$ cat src/rtl/mxint8_block_quantizer_pkg.sv
// Shared constants and types for the FP32-to-MXINT8 block quantizer.
package mxint8_block_quantizer_pkg;

    localparam int unsigned FP32_SIGN_BIT = 31;
    localparam int unsigned FP32_EXP_MSB  = 30;
    localparam int unsigned FP32_EXP_LSB  = 23;
    localparam int unsigned FP32_MAN_MSB  = 22;
    localparam logic [7:0]  FP32_BIAS     = 8'd127;

    localparam logic [7:0]  SCALE_NAN     = 8'hFF;
    localparam logic [7:0]  INT8_SAT      = 8'd127;

    typedef enum logic [1:0] {FILL, CONV, HOLD} state_t;

endpackage

$ cat src/rtl/mxint8_elem_quant.sv
// Combinational float32 to INT8 (1.6 fixed point) converter against a shared exponent.
module mxint8_elem_quant
    import mxint8_block_quantizer_pkg::*;
(
    input  logic [31:0] float32,
    input  logic [7:0]  max_exp,
    output logic [7:0]  elem
);

    logic        sign;
    logic [7:0]  exp_field;
    logic [23:0] sig;
    logic [7:0]  d;
    logic [8:0]  shamt;
    logic [7:0]  pre;
    logic [7:0]  rounded;
    logic [6:0]  mag;

    always_comb begin
        sign      = float32[FP32_SIGN_BIT];
        exp_field = float32[FP32_EXP_MSB:FP32_EXP_LSB];
        sig       = {1'b1, float32[FP32_MAN_MSB:0]};
        d         = max_exp - exp_field;
        // Shift one bit less than the final alignment so the round bit lands in pre[0].
        shamt     = 9'd16 + {1'b0, d};
        pre       = 8'(sig >> shamt);
        rounded   = 8'((9'({1'b0, pre}) + 9'd1) >> 1);
        if (exp_field == 8'd0 || d >= 8'd24) begin
            rounded = 8'd0;
        end
        mag  = (rounded > INT8_SAT) ? INT8_SAT[6:0] : rounded[6:0];
        elem = sign ? (8'd0 - {1'b0, mag}) : {1'b0, mag};
    end

endmodule

$ cat src/rtl/mxint8_block_quantizer.sv
// Streaming FP32-to-MXINT8 encoder: buffers a block, derives the E8M0 scale,
// then quantizes one element per cycle and presents the block as one beat.
module mxint8_block_quantizer
    import mxint8_block_quantizer_pkg::*;
#(
    parameter int unsigned BLOCK_SIZE           = 32,
    parameter int unsigned SCALE_WIDTH          = 8,
    parameter int unsigned MXINT8_ELEMENT_WIDTH = 8
) (
    input  logic                            i_clk,
    input  logic                            i_rst,
    input  logic                            i_valid,
    output logic                            o_ready,
    input  logic [31:0]                     i_float32,
    output logic                            o_valid,
    input  logic                            i_ready,
    output logic [SCALE_WIDTH-1:0]          o_scale,
    output logic [MXINT8_ELEMENT_WIDTH-1:0] o_mxint8_elements [BLOCK_SIZE],
    output logic                            o_nan
);

    localparam int unsigned     CNT_W    = $clog2(BLOCK_SIZE);
    localparam logic [CNT_W-1:0] CNT_LAST = CNT_W'(BLOCK_SIZE - 1);

    state_t                          state;
    logic [CNT_W-1:0]                cnt;
    logic [31:0]                     fbuf [BLOCK_SIZE];
    logic [7:0]                      max_exp;
    logic                            nan_flag;
    logic [MXINT8_ELEMENT_WIDTH-1:0] q_elem;
    logic [7:0]                      in_exp;
    logic                            in_fire;

    assign in_exp  = i_float32[FP32_EXP_MSB:FP32_EXP_LSB];
    assign in_fire = i_valid && o_ready;

    mxint8_elem_quant u_elem_quant (
        .float32 (fbuf[cnt]),
        .max_exp (max_exp),
        .elem    (q_elem)
    );

    always_ff @(posedge i_clk) begin
        if (i_rst) begin
            state    <= FILL;
            cnt      <= '0;
            max_exp  <= 8'd0;
            nan_flag <= 1'b0;
            o_ready  <= 1'b0;
            o_valid  <= 1'b0;
            o_scale  <= '0;
            o_nan    <= 1'b0;
            for (int i = 0; i < BLOCK_SIZE; i++) begin
                o_mxint8_elements[i] <= '0;
            end
        end else begin
            case (state)
                FILL: begin
                    o_ready <= 1'b1;
                    if (in_fire) begin
                        fbuf[cnt] <= i_float32;
                        cnt       <= cnt + 1'b1;
                        // Zeros and subnormals never set the shared exponent.
                        if (in_exp != 8'd0 && in_exp > max_exp) begin
                            max_exp <= in_exp;
                        end
                        if (in_exp == 8'hFF) begin
                            nan_flag <= 1'b1;
                        end
                        if (cnt == CNT_LAST) begin
                            cnt     <= '0;
                            o_ready <= 1'b0;
                            state   <= CONV;
                        end
                    end
                end
                CONV: begin
                    o_mxint8_elements[cnt] <= nan_flag ? '0 : q_elem;
                    cnt <= cnt + 1'b1;
                    if (cnt == CNT_LAST) begin
                        cnt     <= '0;
                        o_scale <= nan_flag ? SCALE_NAN : max_exp;
                        o_nan   <= nan_flag;
                        o_valid <= 1'b1;
                        state   <= HOLD;
                    end
                end
                HOLD: begin
                    if (i_ready) begin
                        o_valid  <= 1'b0;
                        o_ready  <= 1'b1;
                        max_exp  <= 8'd0;
                        nan_flag <= 1'b0;
                        cnt      <= '0;
                        state    <= FILL;
                    end
                end
                default: state <= FILL;
            endcase
        end
    end

endmodule

$ cat config.mk
export PLATFORM = asap7
export DESIGN_NAME = mxint8_block_quantizer
export DESIGN_NICKNAME = d
export VERILOG_FILES = /design/src/rtl/mxint8_block_quantizer_pkg.sv /design/src/rtl/mxint8_elem_quant.sv /design/src/rtl/mxint8_block_quantizer.sv
export SDC_FILE = /design/constraint.sdc
export NUM_CORES = 1
export LEC_CHECK = 0
export BUFFER_PORTS_ARGS = -buffer_cell BUFx2_ASAP7_75t_R
export CORE_ASPECT_RATIO = 1.4
export CORE_MARGIN = 1
export CORE_UTILIZATION = 35
export CORNER = TC
export CTS_CLUSTER_SIZE = 28
export DETAILED_ROUTE_END_ITERATION = 6
export SYNTH_ARGS = -nofsm -noshare
export SYNTH_HDL_FRONTEND = slang
export SYNTH_SLANG_ARGS = --single-unit
$ cat constraint.sdc
# times in ps, capacitances in fF
create_clock -name i_clk -period 815 [get_ports i_clk]
set_input_delay 40.75 -clock i_clk [delete_from_list [all_inputs] [get_ports i_clk]]
set_output_delay 40.75 -clock i_clk [all_outputs]
set_load 2 [all_outputs]
# Word-level counts from Yosys, hierarchy flattened
# Memory sizes are Yosys's and may differ from the RTL's. A register that Yosys moved wholly into a read port is not among the register bits.
# Index checks and enable logic that the tools add are counted.
[word_totals] n_memories=1 reg_bits=283 ramBits=1024 inputBits=36 wordCells=117
[memory_table] name="fbuf" depth=32 word_bits=32 read_ports=1 rd_clocked_by_memory_dff=1 write_ports=1 line="mxint8_block_quantizer.sv:27" rtl="logic [31:0] fbuf [BLOCK_SIZE];"
[op_classes] shift=1 reduce_logical=17 bitwise_logic=1 mux=37 magnitude_cmp=5 eq_ne=10 addsub=5
[op_table] operator="$bwmux W256" n=1
[op_table] operator="$mux W8" n=8
[op_table] operator="$demux W8 S5" n=1
[op_table] operator="$mux W5" n=5
[op_table] operator="$shr A24 B9 Y8" n=1
[op_table] operator="$pmux W8 S2" n=1
[op_table] operator="$pmux W5 S3" n=1
[op_table] operator="$ne A2 B2 Y1 const B" n=6
[op_table] operator="$reduce_and A4 Y1" n=3
[op_table] operator="$mux W1" n=11
[op_table] operator="$add A5 B8 Y9 const A" n=1
[op_table] operator="$add A8 B1 Y9 const B" n=1
[op_table] operator="$eq A8 B8 Y1 const B" n=1
[op_table] operator="$ge A8 B5 Y1 const B" n=1
[op_table] operator="$gt A8 B7 Y1 const B" n=1
[op_table] operator="$gt A8 B8 Y1" n=1
[op_table] operator="$logic_not A8 Y1" n=1
[op_table] operator="$mux W2" n=4
[op_table] operator="$reduce_bool A8 Y1" n=1
[op_table] operator="$sub A1 B7 Y8 const A" n=1
[op_table] operator="$sub A8 B8 Y8" n=1
[op_table] operator="$mux W7" n=1
[op_table] operator="$ge A6 B6 Y1 const B" n=1
[op_table] operator="$lt A6 B1 Y1 const B" n=1
[op_table] operator="other kinds (14)" n=21

# Depth between registers and ports, before layout
[logic_depth] word_depth=11 depth_mapped=24 ltp_nobuf=18

# Hierarchy
# A second synthesis with hierarchy kept.
[hier_totals] cells_unflattened=7200 area_unflattened_um2=904.150
[by_module_without_submodules] module="mxint8_block_quantizer" seq_area_each_um2=382.579 n_inst=1 area_each_um2=884.875 cells_per_inst=7025
[by_module_without_submodules] module="mxint8_elem_quant" seq_area_each_um2=0.000 n_inst=1 area_each_um2=19.275 cells_per_inst=175

# Worst setup path before layout
# No wires, ideal clock.
[synth_timing] kind="reg-to-reg" start="register (tool-made name)" end="register o_mxint8_elements[22] in the netlist's numbering" required_ps=794.5 path_slack_ps=30.8 path_stages_with_launch=22 arrival_ps=763.7 cell_sequence="DFFHQNx1 -> INVx2 -> AND2x2 -> BUFx2 -> OA211x2 -> OR4x1 -> AO221x1 -> BUFx2 -> INVx1 -> FAx1 -> XOR2x2 -> XNOR2x2 -> BUFx2 -> OA211x2 -> OR3x1 -> OR4x2 -> OA211x2 -> AOI211x1 -> AND4x2 -> BUFx3 -> OA211x2 -> AO221x1"
[synth_rtl] item="end signal: indexed assignment" line="mxint8_block_quantizer.sv:78" rtl="o_mxint8_elements[cnt] <= nan_flag ? '0 : q_elem;"
[synth_rtl] item="end: declaration" line="mxint8_block_quantizer.sv:18" rtl="output logic [MXINT8_ELEMENT_WIDTH-1:0] o_mxint8_elements [BLOCK_SIZE],"

==> results.toml <==
[timing]
setup_viol = 0
finalHoldViolCount = 0
maxSlewViolCount = 0
fmax_ghz = 1.25
fin_skew_ps = 10.8
layout_min_cycle_time_ps = 799
worst_pin_slew_ps = 243
max-slew-margin-rel = 0.241
post-route-period-util = 0.980

[route]
drt-total-wl_um = 14200
drc = 0
detail-route-antenna-nets = 0
vias = 39487
wl_m2_um = 5480
drt-initial-drc-count = 1010
dr_wl_m4_um = 1190
dr.pass1.iters = 4
dr_wl_m3_um = 7290
wl_per_cell_um = 2.84
vias_per_cell = 7.91

[power]
power.total_mw = 2.52
combPwrFrac = 0.120
p_int_mw = 1.93
peakVddDrop_mv = 2.12
sw_frac_of_total = 0.235
clock_power_share = 0.400
share_seq_of_total_power = 0.481
p_leak_nw = 599
power.density_nw_per_um2 = 4210
switching_power_uw = 592

[setup_path]
end_kind = "register"
cp.arrival_ps = 876
path_max_fanout = 41
path_class = "register to register"
cp_data_required_time_ps = 892
start_kind = "register"

[status]
status = "complete, no violations"

[flow_run]
drv_cap = 0

[clocking]
clock_latency_ps = 91
cts_tree = "done"
path_clk_slew_ps = 20
cts_buffer_depth = 3
cts_buffers = 40
clock_sinks = 800
clock-root-buffer = "BUFx16f"
h-tree-depth = 2

[floorplan]
row_count = 174
dieArea_sq_um = 1750
die_h_um = 49.1
die_x_um = 35.7
core-area_sq_um = 1580
initial_utilization = 0.352
io_pins = 303

[final_layout]
fin_cells = 4990
diodes = 0
syn2layout_area_growth_pct = 7.72
fin_util = 0.379
drive_above_1_share = 0.241
nets = 4560

[yosys]
async_reset_ff_frac = 0
ys_warn_count = 1
syn-instance-count = 4429
syn_area_per_cell_sq_um = 0.125
yosysSeqAreaShare = 0.420
ys.flop_type = "DFFHQNx1"
mappedNetlistArea_sq_um = 555
synth-seq-cells = 800
syn_nets = 4466
ys_types = 46

[placement]
io_buffers = 286
post-place-cells = 4899
gp_congestion = 0.581
dp_hpwl_um = 9450

[grt]
track_usage = 0.0929
grt_overflow = 0
grt_max_degree = 96
grt_pass1_vias = 33991
grt_pass1_wl_um = 20500

[hold_path]
min_path_type = "input port to register"
-- power groups by stage --
stage	clock network, mW	registers, mW	logic [mW]
2_1_floorplan	0	1.25	0.248
3_3_place_gp	0	1.25	0.287
3_5_place_dp	0	1.25	0.289
4_1_cts	1.02	1.21	0.290
5_1_grt	1.05	1.21	0.314
6_report	1.01	1.21	0.301
-- timing repair --
item / in CTS / in global routing
setup endpoints to repair: 1 / 170
resized for setup: 0 / 24
pin swaps: 0 / 15
endpoints found under the hold margin: 5 / 0
gates cloned: 0 / 4
hold buffers: 3 / 0
setup buffers: 2 / 9
-- cells by family (layout without fill, tap and decap cells) --
group | after synthesis | count (layout) | share of synthesized area
XOR/XNOR | 19 | 20 | 0.00549
buffers and inverters | 864 | 988 | 0.0947
AND/OR/NAND/NOR | 1500 | 1500 | 0.242
adder cells (fa/ha/maj) | 10 | 10 | 0.00249
AO/OA/AOI/OAI | 1236 | 1236 | 0.235
flip-flops | 800 | 800 | 0.420
-- area by class of cell --
| class | count | area, sq um |
|---|---|---|
| fill | 7503 | 980 |
| multi-input combinational | 2766 | 270 |
| sequential | 800 | 233 |
| timing repair buffer | 446 | 38.9 |
| clock buffer | 63 | 21.4 |
| inverter | 469 | 20.9 |
| tap | 436 | 12.7 |
| clock inverter | 10 | 1.22 |
-- synthesized netlist by cell type, types with 50 or more instances --
library cell  instances  share of area
AND3x1              167          0.026
AO32x1               99          0.021
AO21x1              605          0.095
BUFx2               351          0.046
DFFHQNx1            800           0.42
OA211x2             279          0.059
OA21x2               58          0.011
OAI21x1              50          0.011
AO221x1              60          0.016
INVx1               466          0.037
NAND2x1             389          0.061
NOR2x1              607          0.096
OR3x1               130          0.020
AO33x2               50          0.013
AND2x2              131          0.021
-- worst max-delay path: stages, from the launching register on --
cell and delay, ps:
DFFHQNx3 82, BUFx12f 30, CKINVDCx10 17, BUFx12f 39, NAND2x1 11, OA211x2 39
OR4x1 41, AO221x1 41, BUFx3 32, AO221x1 33, AO32x1 36, AND3x1 24
AOI211x1 21, BUFx6f 25, NAND3x1 12, OR4x2 50, OA211x2 44, AOI211x1 20
AND4x2 53, AO21x2 52, BUFx6f 32, OAI21x1 12
-- placed cells by master (no fill, tap or decap), types with 12 or more instances in the layout --
cell	instances
BUFx6f	35
AOI21x1	12
OR3x1	130
AND2x2	131
OAI21x1	50
OA211x2	279
OA21x2	58
BUFx24	40
DFFHQNx1	797
BUFx3	110
BUFx10	12
NAND2x1	389
NOR2x1	607
AO221x1	60
XNOR2x2	16
NAND3x1	28
INVx1	464
OR4x1	15
AO33x2	50
AO21x1	604
AO32x1	99
AND3x1	167
BUFx2	293
-- routing by layer --
| metal | vias to the layer above | track usage | part of all wire |
|---|---|---|---|
| M3 | 2122 | 0.204 | 0.51 |
| M7 | - | 0 | 0 |
| M4 | 170 | 0.0173 | 0.084 |
| M2 | 22134 | 0.214 | 0.39 |
| M6 | 0 | 0 | 0.00021 |
| M1 | 15059 | - | - |
| M5 | 2 | 0.0117 | 0.015 |
-- registers in the layout, summed over array words and instances (netlist names), 2 cells and up, named ones only --
signal	count
cnt	5
fbuf	512
max_exp	8
o_mxint8_elements	256
o_scale	8
state	2
-- final timing paths --
path | from | end | slack (ps) | depth (start not counted)
max | register | o_mxint8_elements[95] | 16 | 21
min | i_float32[20] | fbuf[10][20] | 17 | 2
max reg2reg | register | o_mxint8_elements[95] | 16 | 21
min reg2reg | o_scale[3] | o_scale[3] | 59 | 1
-- metrics by stage --
| step | setup WS (ps) | setup TNS, ps | hold slack [ps] | area [sq um] |
|---|---|---|---|---|
| after global routing | -2.89 | -38.5 | 10.5 | 598 |
| after floorplan | 30.8 | 0 | 48.9 | 555 |
| after CTS | 10.3 | 0 | 4.16 | 595 |
| after global placement | 3.41 | 0 | 58.7 | 572 |
| after detailed placement | 2.46 | 0 | 59.1 | 572 |
| final | 16.2 | 0 | 17.0 | 598 |
No activity file was read; power rests on OpenSTA's default activity.
